--- src/rtl/wb_bridge_pkg.sv ---
// Shared definitions for the standard-to-pipelined Wishbone bridge.
package wb_bridge_pkg;

  typedef enum logic [1:0] {
    ST_IDLE = 2'd0,
    ST_REQ  = 2'd1,
    ST_WAIT = 2'd2,
    ST_RESP = 2'd3
  } state_e;

  // Slave-response limit in cycles used when the instantiation does not override it
  localparam int unsigned DEFAULT_TIMEOUT = 255;

endpackage

--- src/rtl/wb_bridge_timer.sv ---
// Slave-response timer: counts busy cycles since the request was issued and
// flags the cycle in which the count would reach TIMEOUT.
module wb_bridge_timer #(
  parameter int unsigned TIMEOUT = 255
) (
  input  logic clk,
  input  logic rst_n,
  input  logic clear_i,
  input  logic enable_i,
  output logic expired_o
);

  localparam int unsigned CW = $clog2(TIMEOUT + 1);

  logic [CW-1:0] cnt_q;
  logic [CW-1:0] cnt_d;

  // Clear wins over count so a new request always starts from zero
  always_comb begin
    cnt_d = cnt_q;
    if (clear_i) begin
      cnt_d = '0;
    end else if (enable_i) begin
      cnt_d = cnt_q + CW'(1);
    end
  end

  // Counter register
  always_ff @(posedge clk or negedge rst_n) begin
    if (!rst_n) begin
      cnt_q <= '0;
    end else begin
      cnt_q <= cnt_d;
    end
  end

  // Expiry is flagged one count early so the FSM leaves exactly TIMEOUT cycles after entering REQ
  assign expired_o = enable_i && (cnt_q == CW'(TIMEOUT - 1));

endmodule

--- src/rtl/wb_std2pipe_bridge.sv ---
// Bridges a standard-mode Wishbone master onto a pipelined-mode Wishbone slave,
// one transaction at a time, with optional slave-response timeout.
//
// state   | meaning
// --------+-------------------------------------------------------------
// IDLE    | no request; waiting for m_cyc & m_stb
// REQ     | s_cyc/s_stb asserted with the latched request until accepted
// WAIT    | request accepted (s_stb low), waiting for s_ack / s_err
// RESP    | one-cycle m_ack or m_err pulse back to the master
module wb_std2pipe_bridge
  import wb_bridge_pkg::*;
#(
  parameter int unsigned AW      = 32,
  parameter int unsigned DW      = 32,
  parameter int unsigned TIMEOUT = DEFAULT_TIMEOUT
) (
  input  logic            clk,
  input  logic            rst_n,
  // standard-mode master side
  input  logic            m_cyc,
  input  logic            m_stb,
  input  logic            m_we,
  input  logic [AW-1:0]   m_adr,
  input  logic [DW/8-1:0] m_sel,
  input  logic [DW-1:0]   m_dat_i,
  output logic            m_ack,
  output logic            m_err,
  output logic [DW-1:0]   m_dat_o,
  // pipelined-mode slave side
  output logic            s_cyc,
  output logic            s_stb,
  output logic            s_we,
  output logic [AW-1:0]   s_adr,
  output logic [DW/8-1:0] s_sel,
  output logic [DW-1:0]   s_dat_o,
  input  logic            s_stall,
  input  logic            s_ack,
  input  logic            s_err,
  input  logic [DW-1:0]   s_dat_i
);

  state_e          state_q;
  logic            m_ack_q;
  logic            m_err_q;
  logic            s_cyc_q;
  logic            s_stb_q;
  logic            we_q;
  logic [AW-1:0]   adr_q;
  logic [DW/8-1:0] sel_q;
  logic [DW-1:0]   wdat_q;
  logic [DW-1:0]   rdat_q;

  logic to_clear;
  logic to_en;
  logic to_expired;

  assign to_clear = (state_q == ST_IDLE) && m_cyc && m_stb;
  assign to_en    = (state_q == ST_REQ) || (state_q == ST_WAIT);

  if (TIMEOUT > 0) begin : g_timer
    wb_bridge_timer #(.TIMEOUT(TIMEOUT)) u_timer (
      .clk       (clk),
      .rst_n     (rst_n),
      .clear_i   (to_clear),
      .enable_i  (to_en),
      .expired_o (to_expired)
    );
  end else begin : g_no_timer
    assign to_expired = 1'b0;
  end

  // Transaction sequencing; abort beats slave response, which beats timeout
  always_ff @(posedge clk or negedge rst_n) begin
    if (!rst_n) begin
      state_q <= ST_IDLE;
      m_ack_q <= 1'b0;
      m_err_q <= 1'b0;
      s_cyc_q <= 1'b0;
      s_stb_q <= 1'b0;
      we_q    <= 1'b0;
      adr_q   <= '0;
      sel_q   <= '0;
      wdat_q  <= '0;
      rdat_q  <= '0;
    end else begin
      m_ack_q <= 1'b0;
      m_err_q <= 1'b0;
      case (state_q)
        ST_IDLE: begin
          if (m_cyc && m_stb) begin
            we_q    <= m_we;
            adr_q   <= m_adr;
            sel_q   <= m_sel;
            wdat_q  <= m_dat_i;
            s_cyc_q <= 1'b1;
            s_stb_q <= 1'b1;
            state_q <= ST_REQ;
          end
        end
        ST_REQ: begin
          if (!m_cyc) begin
            s_cyc_q <= 1'b0;
            s_stb_q <= 1'b0;
            state_q <= ST_IDLE;
          end else if (!s_stall && (s_ack || s_err)) begin
            rdat_q  <= s_dat_i;
            m_ack_q <= s_ack;
            m_err_q <= !s_ack;
            s_cyc_q <= 1'b0;
            s_stb_q <= 1'b0;
            state_q <= ST_RESP;
          end else if (to_expired) begin
            m_err_q <= 1'b1;
            s_cyc_q <= 1'b0;
            s_stb_q <= 1'b0;
            state_q <= ST_RESP;
          end else if (!s_stall) begin
            s_stb_q <= 1'b0;
            state_q <= ST_WAIT;
          end
        end
        ST_WAIT: begin
          if (!m_cyc) begin
            s_cyc_q <= 1'b0;
            state_q <= ST_IDLE;
          end else if (s_ack || s_err) begin
            rdat_q  <= s_dat_i;
            m_ack_q <= s_ack;
            m_err_q <= !s_ack;
            s_cyc_q <= 1'b0;
            state_q <= ST_RESP;
          end else if (to_expired) begin
            m_err_q <= 1'b1;
            s_cyc_q <= 1'b0;
            state_q <= ST_RESP;
          end
        end
        ST_RESP: begin
          state_q <= ST_IDLE;
        end
        default: begin
          s_cyc_q <= 1'b0;
          s_stb_q <= 1'b0;
          state_q <= ST_IDLE;
        end
      endcase
    end
  end

  assign m_ack   = m_ack_q;
  assign m_err   = m_err_q;
  assign m_dat_o = rdat_q;
  assign s_cyc   = s_cyc_q;
  assign s_stb   = s_stb_q;
  assign s_we    = we_q;
  assign s_adr   = adr_q;
  assign s_sel   = sel_q;
  assign s_dat_o = wdat_q;

endmodule
--- config.mk ---
export PLATFORM = asap7
export DESIGN_NAME = wb_std2pipe_bridge
export DESIGN_NICKNAME = d
export VERILOG_FILES = /design/src/rtl/wb_bridge_pkg.sv /design/src/rtl/wb_bridge_timer.sv /design/src/rtl/wb_std2pipe_bridge.sv
export SDC_FILE = /design/constraint.sdc
export NUM_CORES = 1
export LEC_CHECK = 0
export BUFFER_PORTS_ARGS = -buffer_cell BUFx2_ASAP7_75t_R
export CAP_MARGIN = 40
export CORE_MARGIN = 2
export CORE_UTILIZATION = 47
export CORNER = BC
export CTS_CLUSTER_SIZE = 28
export DETAILED_ROUTE_END_ITERATION = 8
export PLACE_DENSITY_LB_ADDON = 0.3
export SYNTH_ARGS = -nofsm -noshare
export SYNTH_HDL_FRONTEND = slang
export SYNTH_HIERARCHICAL = 1
export SYNTH_MINIMUM_KEEP_SIZE = 0
export SYNTH_SLANG_ARGS = --single-unit
--- constraint.sdc ---
# times in ps, capacitances in fF
create_clock -name clk -period 250 [get_ports clk]
set_input_delay 12.5 -clock clk [delete_from_list [all_inputs] [get_ports clk]]
set_output_delay 12.5 -clock clk [all_outputs]
set_load 1 [all_outputs]
==> metrics.txt, run 1 <==
# TYPE chip_impl_metric gauge
chip_impl_info{name="status",value="finished with violations"} 1
chip_impl_info{name="violations",value="negative hold slack"} 1
chip_impl_info{name="tritoncts",value="built"} 1
chip_impl_info{name="synth_top_flop_cell",value="DFFASRHQNx1"} 1
chip_impl_metric{name="nets",unit=""} 1274
chip_impl_info{name="crit_top_cell",value="BUFx3"} 1
chip_impl_metric{name="synth_adder_area_share",unit="%"} 0
chip_impl_metric{name="cts-buffers-inserted",unit=""} 17
chip_impl_metric{name="timing.critical_path.arrival",unit="ps"} 299
chip_impl_metric{name="die_area",unit="sq um"} 291
chip_impl_metric{name="vias",unit=""} 7568
chip_impl_metric{name="gpl.final_weighted_congestion",unit=""} 0.584
chip_impl_metric{name="post_synth_instance_area",unit="sq um"} 80.3
chip_impl_metric{name="grt_max_degree",unit=""} 72
chip_impl_metric{name="detail_route.wl_per_cell",unit="microns"} 1.98
chip_impl_info{name="cp-end-kind",value="register"} 1
chip_impl_info{name="synth_comb_area_leader",value="compound AO/OA/AOI/OAI gates"} 1
chip_impl_metric{name="worstMarginPinSlew",unit="ps"} 159
chip_impl_metric{name="register_area",unit="sq um"} 43.6
chip_impl_metric{name="antenna_cells_inserted",unit=""} 0
chip_impl_metric{name="cts-root-to-sink-buffers",unit=""} 2
chip_impl_info{name="grt_setup_unrepaired",value="no"} 1
chip_impl_metric{name="min_period",unit="ps"} 244
chip_impl_info{name="holdCritStartpoint",value="m_adr[20]"} 1
chip_impl_info{name="worstSetupStartpoint",value="state_q[1]"} 1
chip_impl_metric{name="finalHoldViolCount",unit=""} 1
chip_impl_info{name="layout.cells.most_common",value="BUFx2"} 1
chip_impl_info{name="path_class",value="reg2reg"} 1
chip_impl_metric{name="postSynthAreaPerCell",unit="sq um"} 0.154
chip_impl_metric{name="worst_clock_skew",unit="ps"} 3.77
chip_impl_metric{name="ctsHtreeMaxLevel",unit=""} 4
chip_impl_info{name="cp_cell_sequence",value="BUFx3 -> BUFx3 -> NAND3x2 -> INVx3 -> BUFx6f -> AND2x2 -> BUFx2 -> AO21x1"} 1
chip_impl_metric{name="multi_input_comb_area",unit="sq um"} 29.0
chip_impl_metric{name="crit_fanout",unit=""} 70
chip_impl_metric{name="crit_path_max_cell_delay",unit="ps"} 45
chip_impl_metric{name="initial_utilization",unit="%"} 48.6
chip_impl_metric{name="post_route_cells_drive_above_1_share",unit="%"} 62.4
chip_impl_metric{name="num-fill-cells",unit=""} 646
chip_impl_metric{name="grt.total_usage",unit="%"} 9.65
chip_impl_metric{name="power_leakage",unit="uW"} 0.0679
chip_impl_metric{name="synth-xor-area-share",unit="%"} 0.599
chip_impl_metric{name="die_width",unit="microns"} 17.1
chip_impl_metric{name="first_pass_grt_wire_length",unit="microns"} 3510
chip_impl_metric{name="dieHeight",unit="microns"} 17.1
chip_impl_metric{name="globalRoute.totalOverflow",unit=""} 0
chip_impl_metric{name="yosysWarnings",unit=""} 33
chip_impl_metric{name="sinks_on_the_clock_net",unit=""} 115
chip_impl_metric{name="area.growth.synth_to_final",unit="%"} 62.9
chip_impl_metric{name="vdd_ir_drop_max",unit="uV"} 9680
chip_impl_metric{name="core_area",unit="sq um"} 165
chip_impl_metric{name="yosysUniqueCellTypes",unit=""} 29
chip_impl_info{name="worstSetupStartpointType",value="register"} 1
chip_impl_metric{name="first_iter_violations",unit=""} 208
chip_impl_info{name="hold_path.class",value="in2reg"} 1
chip_impl_metric{name="clk_latency",unit="ps"} 61
chip_impl_metric{name="final_max_slew_viol_count",unit=""} 0
chip_impl_metric{name="max_freq",unit="GHz"} 4.10
chip_impl_info{name="worst_path_max_delay_cell",value="DFFASRHQNx1"} 1
chip_impl_metric{name="max_slew_margin",unit="%"} 50.3
chip_impl_metric{name="fin_hold_ws",unit="ps"} -0.565
chip_impl_metric{name="synth-seq-cells",unit=""} 115
chip_impl_metric{name="place.detailed.instances",unit=""} 925
chip_impl_metric{name="route.antenna.remaining_nets",unit=""} 0
chip_impl_metric{name="placementRows",unit=""} 47
chip_impl_metric{name="drtPass1Iterations",unit=""} 4
chip_impl_metric{name="setup_violations",unit=""} 0
chip_impl_metric{name="postSynth.asyncResetShare",unit="%"} 100
chip_impl_info{name="clk_root_buf",value="BUFx4"} 1
chip_impl_metric{name="stdcell_count",unit=""} 1272
chip_impl_metric{name="syn_inst",unit=""} 521
chip_impl_metric{name="final_critical_path_setup_slack",unit="ps"} 5.94
chip_impl_metric{name="clk_transition_reported_paths",unit="ps"} 10
chip_impl_metric{name="maxCapViolCount",unit=""} 0
chip_impl_metric{name="post_synth_and_or_nand_nor_area_fraction",unit="%"} 12.2
chip_impl_metric{name="route.final.wire_length",unit="microns"} 2520
chip_impl_metric{name="postLayoutCoreUtil",unit="%"} 79.2
chip_impl_metric{name="hpwl",unit="microns"} 1540
chip_impl_metric{name="required",unit="ps"} 305
chip_impl_metric{name="route.detailed.drc",unit=""} 0
chip_impl_metric{name="number_of_i_o_port_buffers",unit=""} 212
chip_impl_info{name="r2r-start",value="state_q[1]"} 1
chip_impl_metric{name="p_per_area",unit="mW/mm^2"} 28300
chip_impl_metric{name="dp_slack",unit="ps"} 21.5
chip_impl_metric{name="first_global_vias",unit=""} 6735
chip_impl_info{name="layout_common_cells",value="BUFx2 (527), DFFASRHQNx1 (115), TIEHIx1 (115)"} 1
chip_impl_metric{name="compound_gate_portion_of_the_synthesized_area",unit="%"} 23.2
chip_impl_metric{name="fin_crit_sh",unit="%"} 97.6
chip_impl_metric{name="viasPerCell",unit=""} 5.95
chip_impl_metric{name="floorplan.io_pins",unit=""} 213
chip_impl_metric{name="synth-seq-area-share",unit="%"} 54.3
final timing paths:
| kind | end | slack [ps] | cells past startpoint |
|---|---|---|---|
| max | s_adr[1] | 6 | 8 |
| min in group asynchronous | s_adr[31] | 5 | 5 |
| max reg2reg | s_adr[1] | 6 | 8 |
| max in group asynchronous | s_dat_o[22] | 197 | 5 |
| min reg2reg | s_cyc | 39 | 1 |
| min | s_adr[20] | -0.6 | 5 |
repair_timing:
item / in CTS / in global routing
resized for setup: 0 / 3
setup buffers: 0 / 3
hold buffers: 193 / 120
endpoints found under the setup margin: 0 / 1
hold endpoints to repair: 141 / 44
logic make-up after synthesis:
| family | after synthesis |
|---|---|
| compound gates | 150 |
| buf+inv | 144 |
| flops | 115 |
| simple gates | 107 |
| xor+xnor | 3 |
| other cells | 2 |
area by class of cell:
cell class	instances	area share [%]
Clock inverter	6	0.379
Sequential cell	115	33.3
Clock buffer	25	3.62
Tie cell	115	3.84
Inverter	115	3.91
Timing Repair Buffer	542	30.7
Multi-Input combinational cell	260	22.2
Tap cell	94	2.10
report_power, final:
part | switching, uW | internal (uW) | leakage, uW
logic | 757 | 843 | 0.0498
registers | 123 | 1150 | 0.0133
clock network | 297 | 535 | 0.00479
total | 1180 | 2530 | 0.0679
routing by layer:
metal	vias to the layer above	routed length, microns	GRT usage (%)
M7	-	0	0
M6	0	0	0
M5	0	159	4.79
M4	140	317	4.49
M3	651	1320	20.5
M2	3965	725	17.4
M1	2812	-	-
per-stage QoR:
stage	TNS, ps	area, sq um	total power [uW]	hold WS [ps]
floorplan	-37.3	85.4	2180	-4.40
global placement	0	102	2670	30.3
detailed placement	0	102	2690	30.4
CTS	0	122	3600	-25.1
global route	0	131	3820	-1.78
finish	0	131	3710	-0.565
synth_stat cells (3+ instances only):
master	count	share of area, %
OA21x2	38	4.8
BUFx2	12	1.1
OR3x1	5	0.54
XOR2x2	3	0.60
OR4x1	5	0.64
AO211x2	32	9.3
BUFx3	9	0.98
BUFx4f	6	0.87
AO21x1	72	7.8
AND3x1	6	0.65
NAND2x1	10	1.1
AND2x2	72	7.8
OA211x2	3	0.44
INVx1	113	6.2
DFFASRHQNx1	115	54
OR2x2	4	0.44
worst max-delay path, delay by kind of cell (launching register included):
kind / cells / cell delay [ps]
simple gates: 2 / 51
compound gates: 1 / 16
flops: 1 / 45
buf+inv: 5 / 77
sequential cells by signal (all words and copies together) (netlist names):
register	flops
g_timer.u_timer/cnt_q	8
m_ack	1
m_dat_o	32
m_err	1
s_adr	32
s_cyc	1
s_dat_o	32
s_sel	4
s_stb	1
s_we	1
state_q	2
Power figures use the tool's default switching activity.
==> run 2, diff against run 1 <==
Settings changed: SETUP_SLACK_MARGIN set to 20.0.
==> run 2 against run 1 <==
  * The flow now finishes without violations
  * Maximum frequency is essentially flat
  * Global-route usage is 0.11 points higher
  * Design area is 0.18% higher
  * Clock skew is 0.56 ps lower
  * Highest routed layer unchanged
==> metrics.txt, run 2 (synthesis results as in run 1) <==
# TYPE chip_impl_metric gauge
chip_impl_metric{name="worst_clock_skew",unit="ps"} 3.21
chip_impl_metric{name="sw_frac_of_total",unit="%"} 31.1
chip_impl_metric{name="sinks_on_the_clock_net",unit=""} 115
chip_impl_metric{name="first_global_vias",unit=""} 6859
chip_impl_metric{name="post_route_cells_drive_above_1_share",unit="%"} 62.2
chip_impl_metric{name="hold_depth",unit=""} 5
chip_impl_metric{name="rr_worst_depth",unit=""} 8
chip_impl_metric{name="internal-power",unit="uW"} 2590
chip_impl_metric{name="detail_route.wl_per_cell",unit="microns"} 2.04
chip_impl_metric{name="grt_max_degree",unit=""} 72
chip_impl_metric{name="dieHeight",unit="microns"} 17.1
chip_impl_metric{name="clk_latency",unit="ps"} 60
chip_impl_metric{name="maxCapViolCount",unit=""} 0
chip_impl_metric{name="route.detailed.drc",unit=""} 0
chip_impl_metric{name="worstMarginPinSlew",unit="ps"} 146
chip_impl_metric{name="floorplan.io_pins",unit=""} 213
chip_impl_metric{name="power_frac_seq",unit="%"} 34.1
chip_impl_metric{name="required",unit="ps"} 303
chip_impl_metric{name="route.final.wire_length",unit="microns"} 2590
chip_impl_metric{name="setup_violations",unit=""} 0
chip_impl_info{name="path_class",value="reg2reg"} 1
chip_impl_metric{name="vias",unit=""} 7581
chip_impl_metric{name="first_pass_grt_wire_length",unit="microns"} 3570
chip_impl_info{name="layout_common_cells",value="BUFx2 (523), DFFASRHQNx1 (115), TIEHIx1 (115)"} 1
chip_impl_info{name="worstSetupStartpointType",value="register"} 1
chip_impl_metric{name="final_critical_path_setup_slack",unit="ps"} 6.10
chip_impl_metric{name="grt.total_usage",unit="%"} 9.76
chip_impl_metric{name="core_area",unit="sq um"} 165
chip_impl_metric{name="antenna_cells_inserted",unit=""} 0
chip_impl_metric{name="ctsHtreeMaxLevel",unit=""} 4
chip_impl_info{name="hold_path.class",value="in2reg"} 1
chip_impl_metric{name="fin_crit_sh",unit="%"} 97.6
chip_impl_metric{name="hpwl",unit="microns"} 1550
chip_impl_metric{name="placementRows",unit=""} 47
chip_impl_info{name="holdCritStartpoint",value="m_sel[2]"} 1
chip_impl_info{name="layout.cells.most_common",value="BUFx2"} 1
chip_impl_info{name="crit_top_cell",value="BUFx3"} 1
chip_impl_metric{name="power.clock.fraction",unit="%"} 22.9
chip_impl_metric{name="crit_path_max_cell_delay",unit="ps"} 51
chip_impl_metric{name="initial_utilization",unit="%"} 48.6
chip_impl_info{name="cp_cell_sequence",value="BUFx3 -> BUFx3 -> NAND3x2 -> INVx3 -> BUFx6f -> AND2x2 -> BUFx2 -> AO21x1"} 1
chip_impl_metric{name="postLayoutCoreUtil",unit="%"} 79.4
chip_impl_info{name="grt_setup_unrepaired",value="yes"} 1
chip_impl_metric{name="finalHoldViolCount",unit=""} 0
chip_impl_metric{name="nets",unit=""} 1273
chip_impl_metric{name="route.antenna.remaining_nets",unit=""} 0
chip_impl_metric{name="first_iter_violations",unit=""} 123
chip_impl_info{name="worstReg2RegEnd",value="s_adr[3]"} 1
chip_impl_info{name="topRoutingLayerUsed",value="M5"} 1
chip_impl_metric{name="p_per_area",unit="mW/mm^2"} 28600
chip_impl_metric{name="worst-r2r-setup-slack",unit="ps"} 6
chip_impl_info{name="worst_path_max_delay_cell",value="DFFASRHQNx1"} 1
chip_impl_metric{name="route.layer.m2.wl",unit="microns"} 750
chip_impl_metric{name="cts-root-to-sink-buffers",unit=""} 2
chip_impl_metric{name="dp_slack",unit="ps"} 14.4
chip_impl_metric{name="die_width",unit="microns"} 17.1
chip_impl_metric{name="vdd_ir_drop_max",unit="uV"} 7990
chip_impl_metric{name="viasPerCell",unit=""} 5.97
chip_impl_metric{name="timing.critical_path.arrival",unit="ps"} 297
chip_impl_metric{name="cts-buffers-inserted",unit=""} 17
chip_impl_metric{name="gpl.final_weighted_congestion",unit=""} 0.579
chip_impl_metric{name="globalRoute.totalOverflow",unit=""} 0
chip_impl_metric{name="max_freq",unit="GHz"} 4.10
chip_impl_metric{name="number_of_i_o_port_buffers",unit=""} 212
chip_impl_metric{name="drtPass1Iterations",unit=""} 4
chip_impl_metric{name="area.growth.synth_to_final",unit="%"} 63.2
chip_impl_metric{name="m4_wirelength",unit="microns"} 317
chip_impl_metric{name="switching_power",unit="uW"} 1170
chip_impl_metric{name="power_leakage",unit="uW"} 0.0682
chip_impl_info{name="clk_root_buf",value="BUFx4"} 1
chip_impl_metric{name="fin_hold_ws",unit="ps"} 1.61
chip_impl_metric{name="crit_fanout",unit=""} 70
chip_impl_info{name="tritoncts",value="built"} 1
chip_impl_info{name="status",value="finished, final reports clean"} 1
chip_impl_metric{name="die_area",unit="sq um"} 291
chip_impl_metric{name="clk_transition_reported_paths",unit="ps"} 10
chip_impl_metric{name="min_period",unit="ps"} 244
chip_impl_metric{name="final_max_slew_viol_count",unit=""} 0
chip_impl_metric{name="combPwrFrac",unit="%"} 43.0
chip_impl_info{name="holdPathEnd",value="s_sel[2]"} 1
chip_impl_metric{name="max_slew_margin",unit="%"} 54.3
chip_impl_metric{name="m3_length",unit="microns"} 1360
chip_impl_info{name="cp-end-kind",value="register"} 1
chip_impl_info{name="r2r-start",value="state_q[1]"} 1
## run 2: cell types whose count changed in the layout (fill, tap and decap cells not counted), moves of 2 or more
cell / change
BUFx2: -4
BUFx3: +3
BUFx8: +3
INVx4: -3
INVx3: -2
## run 2: routing by layer
layer  track usage [%]  vias up
M6                   0        0
M3                20.4      640
M4                4.74      149
M2                18.1     3983
M5                4.52        0
M1                   -     2809
M7                   0        -
## run 2: final cells by class
cell class                      count  area, sq um
Fill cell                         649         34.1
Sequential cell                   115         43.6
Inverter                          115         5.12
Multi-Input combinational cell    260         29.0
Clock buffer                       29         5.34
Tap cell                           94         2.74
Timing Repair Buffer              541         40.2
Clock inverter                      1       0.0875
Tie cell                          115         5.03
## run 2: worst max path at each step
| stage | slack (ps) | cells past startpoint | startpoint | end |
|---|---|---|---|---|
| global route | 5 | 8 | state_q[1] | s_adr[16] |
| global placement | 20 | 11 | state_q[1] | state_q[0] |
| floorplan | -19 | 12 | state_q[1] | state_q[0] |
| CTS | 20 | 11 | state_q[1] | state_q[0] |
| finish | 6 | 8 | state_q[1] | s_adr[3] |
| detailed placement | 14 | 11 | state_q[1] | state_q[0] |
## run 2: power by group through the flow
| stage | registers, uW | logic [uW] | clock network (uW) |
|---|---|---|---|
| finish | 1280 | 1610 | 860 |
| global route | 1290 | 1690 | 886 |
| CTS | 1270 | 1510 | 862 |
| detailed placement | 1280 | 1410 | 0 |
| global placement | 1280 | 1390 | 0 |
| floorplan | 1270 | 914 | 0 |
## run 2: stage by stage
| stage | total power [uW] | setup TNS [ps] | cell area (sq um) | std cells |
|---|---|---|---|---|
| floorplan | 2180 | -37.3 | 85.4 | 634 |
| global placement | 2670 | 0 | 102 | 925 |
| detailed placement | 2690 | 0 | 102 | 925 |
| CTS | 3650 | 0 | 122 | 1151 |
| global route | 3860 | 0 | 131 | 1270 |
| finish | 3750 | 0 | 131 | 1270 |
## run 2: timing repair
action                                 in CTS  in global routing
endpoints found under the hold margin     147                 83
pin swaps                                   0                  2
resized for setup                           2                  1
hold buffers                              194                114
setup buffers                               2                  5
setup endpoints to repair                   2                 14
## run 2: worst max-delay path, delay by kind of cell, from the launching register on
kind	cells	cell delay [ps]
AOI/OAI and AO/OA	1	16
and+or+nand+nor	2	48
buffers and inverters	5	77
DFF	1	51
==> run 3, diff against run 2 <==
==> constraint.sdc (replaced) <==
# times in ps, capacitances in fF
create_clock -name clk -period 250 [get_ports clk]
set_input_delay 37.5 -clock clk [delete_from_list [all_inputs] [get_ports clk]]
set_output_delay 37.5 -clock clk [all_outputs]
set_load 1 [all_outputs]
==> run 3 against run 2 <==
  * Design area shrank 12%
  * Sequential share of layout area grew 4.4 points
  * Non-clock buffer count shrank 207
  * Global-route usage shrank 1.1 points
  * Hold slack lost 0.46 ps
  * Combinational power shrank 8%
  * Sequential cell count is the same
  * Largest cell class unchanged
==> metrics.txt, run 3 (synthesis results as in run 1) <==
# TYPE chip_impl_metric gauge
chip_impl_info{name="path_class",value="reg2reg"} 1
chip_impl_metric{name="m3_length",unit="microns"} 986
chip_impl_metric{name="maxCapViolCount",unit=""} 0
chip_impl_info{name="status",value="finished, final reports clean"} 1
chip_impl_metric{name="antenna_cells_inserted",unit=""} 0
chip_impl_info{name="cp_cell_sequence",value="BUFx3 -> NAND2x2 -> NAND2x2 -> INVx2 -> OR4x1 -> OR4x1 -> INVx2 -> OR2x2 -> AO21x1 -> OA211x2 -> AO21x1"} 1
chip_impl_metric{name="required",unit="ps"} 298
chip_impl_info{name="layout_common_cells",value="BUFx2 (313), DFFASRHQNx1 (115), TIEHIx1 (115)"} 1
chip_impl_metric{name="cts-buffers-inserted",unit=""} 17
chip_impl_metric{name="nets",unit=""} 1066
chip_impl_metric{name="detail_route.wl_per_cell",unit="microns"} 1.97
chip_impl_metric{name="finalHoldViolCount",unit=""} 0
chip_impl_metric{name="post_route_cells_drive_above_1_share",unit="%"} 54.4
chip_impl_info{name="clk_root_buf",value="BUFx4"} 1
chip_impl_metric{name="area.growth.synth_to_final",unit="%"} 44.3
chip_impl_metric{name="min_period",unit="ps"} 229
chip_impl_metric{name="power",unit="uW"} 3580
chip_impl_metric{name="timing.critical_path.arrival",unit="ps"} 278
chip_impl_metric{name="p_per_area",unit="mW/mm^2"} 30900
chip_impl_metric{name="die_width",unit="microns"} 17.1
chip_impl_metric{name="clk_transition_reported_paths",unit="ps"} 11
chip_impl_metric{name="route.antenna.remaining_nets",unit=""} 0
chip_impl_metric{name="grt.total_usage",unit="%"} 8.66
chip_impl_metric{name="first_global_vias",unit=""} 6178
chip_impl_metric{name="globalRoute.totalOverflow",unit=""} 0
chip_impl_metric{name="postLayoutCoreUtil",unit="%"} 70.2
chip_impl_info{name="worstSetupStartpoint",value="state_q[1]"} 1
chip_impl_metric{name="route.layer.m2.wl",unit="microns"} 676
chip_impl_metric{name="vdd_ir_drop_max",unit="uV"} 7850
chip_impl_metric{name="route.detailed.drc",unit=""} 0
chip_impl_metric{name="vias",unit=""} 6375
chip_impl_metric{name="fin_crit_sh",unit="%"} 91.7
chip_impl_metric{name="m4_wirelength",unit="microns"} 266
chip_impl_info{name="worstSetupStartpointType",value="register"} 1
chip_impl_info{name="layout.cells.most_common",value="BUFx2"} 1
chip_impl_metric{name="max_freq",unit="GHz"} 4.36
chip_impl_metric{name="power_leakage",unit="uW"} 0.0564
chip_impl_metric{name="crit_path_max_cell_delay",unit="ps"} 50
chip_impl_metric{name="grt_max_degree",unit=""} 72
chip_impl_info{name="hold_path.class",value="in2async"} 1
chip_impl_metric{name="worst_clock_skew",unit="ps"} 4.04
chip_impl_metric{name="hpwl",unit="microns"} 1560
chip_impl_metric{name="first_iter_violations",unit=""} 170
chip_impl_info{name="worst_path_max_delay_cell",value="DFFASRHQNx1"} 1
chip_impl_info{name="tritoncts",value="built"} 1
chip_impl_metric{name="max_slew_margin",unit="%"} 54.4
chip_impl_metric{name="num-fill-cells",unit=""} 758
chip_impl_info{name="cp-end-kind",value="register"} 1
chip_impl_metric{name="viasPerCell",unit=""} 5.99
chip_impl_metric{name="sinks_on_the_clock_net",unit=""} 115
chip_impl_metric{name="initial_utilization",unit="%"} 48.6
chip_impl_metric{name="final_max_slew_viol_count",unit=""} 0
chip_impl_info{name="r2r-start",value="state_q[1]"} 1
chip_impl_metric{name="floorplan.io_pins",unit=""} 213
chip_impl_metric{name="setup_violations",unit=""} 0
chip_impl_metric{name="number_of_i_o_port_buffers",unit=""} 212
chip_impl_metric{name="clk_latency",unit="ps"} 61
chip_impl_metric{name="gpl.final_weighted_congestion",unit=""} 0.579
chip_impl_metric{name="cts-root-to-sink-buffers",unit=""} 2
chip_impl_metric{name="placementRows",unit=""} 47
chip_impl_metric{name="route.final.wire_length",unit="microns"} 2090
chip_impl_info{name="grt_setup_unrepaired",value="yes"} 1
chip_impl_metric{name="dieHeight",unit="microns"} 17.1
chip_impl_metric{name="ctsHtreeMaxLevel",unit=""} 4
chip_impl_metric{name="die_area",unit="sq um"} 291
chip_impl_metric{name="crit_fanout",unit=""} 4
chip_impl_metric{name="worstMarginPinSlew",unit="ps"} 146
chip_impl_metric{name="core_area",unit="sq um"} 165
chip_impl_metric{name="drtPass1Iterations",unit=""} 4
chip_impl_metric{name="first_pass_grt_wire_length",unit="microns"} 3190
chip_impl_metric{name="fin_hold_ws",unit="ps"} 1.15
==> run 3: timing repair <==
| item | in CTS | in global routing |
|---|---|---|
| setup buffers | 1 | 7 |
| cloned | 0 | 0 |
| hold endpoints to repair | 116 | 10 |
| pin swaps | 0 | 1 |
| endpoints found under the setup margin | 2 | 6 |
| gates resized for setup | 1 | 2 |
| hold buffers | 91 | 10 |
==> run 3: power by group <==
| part | internal [uW] | leakage, uW | switching (uW) | total [uW] |
|---|---|---|---|---|
| Clock | 516 | 0.00482 | 314 | 830 |
| Sequential | 1150 | 0.0133 | 120 | 1270 |
| Combinational | 773 | 0.0383 | 707 | 1480 |
==> run 3: area by class of cell <==
| class | instances | area [sq um] | share of cell area, % |
|---|---|---|---|
| Clock inverter | 10 | 0.846 | 0.730 |
| Tie cell | 115 | 5.03 | 4.34 |
| Inverter | 115 | 5.12 | 4.42 |
| Clock buffer | 22 | 4.42 | 3.81 |
| Multi-Input combinational cell | 260 | 29.0 | 25.0 |
| Timing Repair Buffer | 334 | 25.1 | 21.7 |
| Tap cell | 94 | 2.74 | 2.37 |
| Sequential cell | 115 | 43.6 | 37.6 |
==> run 3: critical path, delay by kind of cell, from the launching register on <==
family	cells	cell delay (ps)
AOI/OAI and AO/OA	3	42
DFF	1	50
buffers and inverters	3	37
and+or+nand+nor	5	86
==> run 3: routing by layer <==
layer	vias to the layer above	GRT usage, %	part of all wire, %
M6	0	0	0
M4	137	4.03	13
M2	3376	16.8	32
M7	-	0	0
M1	2397	-	-
M5	0	4.98	7.8
M3	465	16.9	47
==> run 3: path summary, 6_finish.rpt <==
path                               endpoint  slack [ps]  depth (start not counted)
worst max-delay path             state_q[0]          21                         11
worst min-delay path            s_dat_o[29]           1                          2
worst max register to register   state_q[0]          21                         11
worst min register to register        s_stb          40                          1
max in group asynchronous       m_dat_o[19]         171                          3
min in group clk                   s_adr[5]           3                          3
==> run 3: metrics by stage <==
step / cell area, sq um / instances / TNS (ps) / worst slack, ps
detailed placement: 102 / 924 / 0 / 15.5
global placement: 102 / 924 / 0 / 20.6
finish: 116 / 1065 / 0 / 20.8
CTS: 114 / 1048 / 0 / 20.7
floorplan: 85.4 / 634 / -37.3 / -19.2
global route: 116 / 1065 / 0 / 17.6
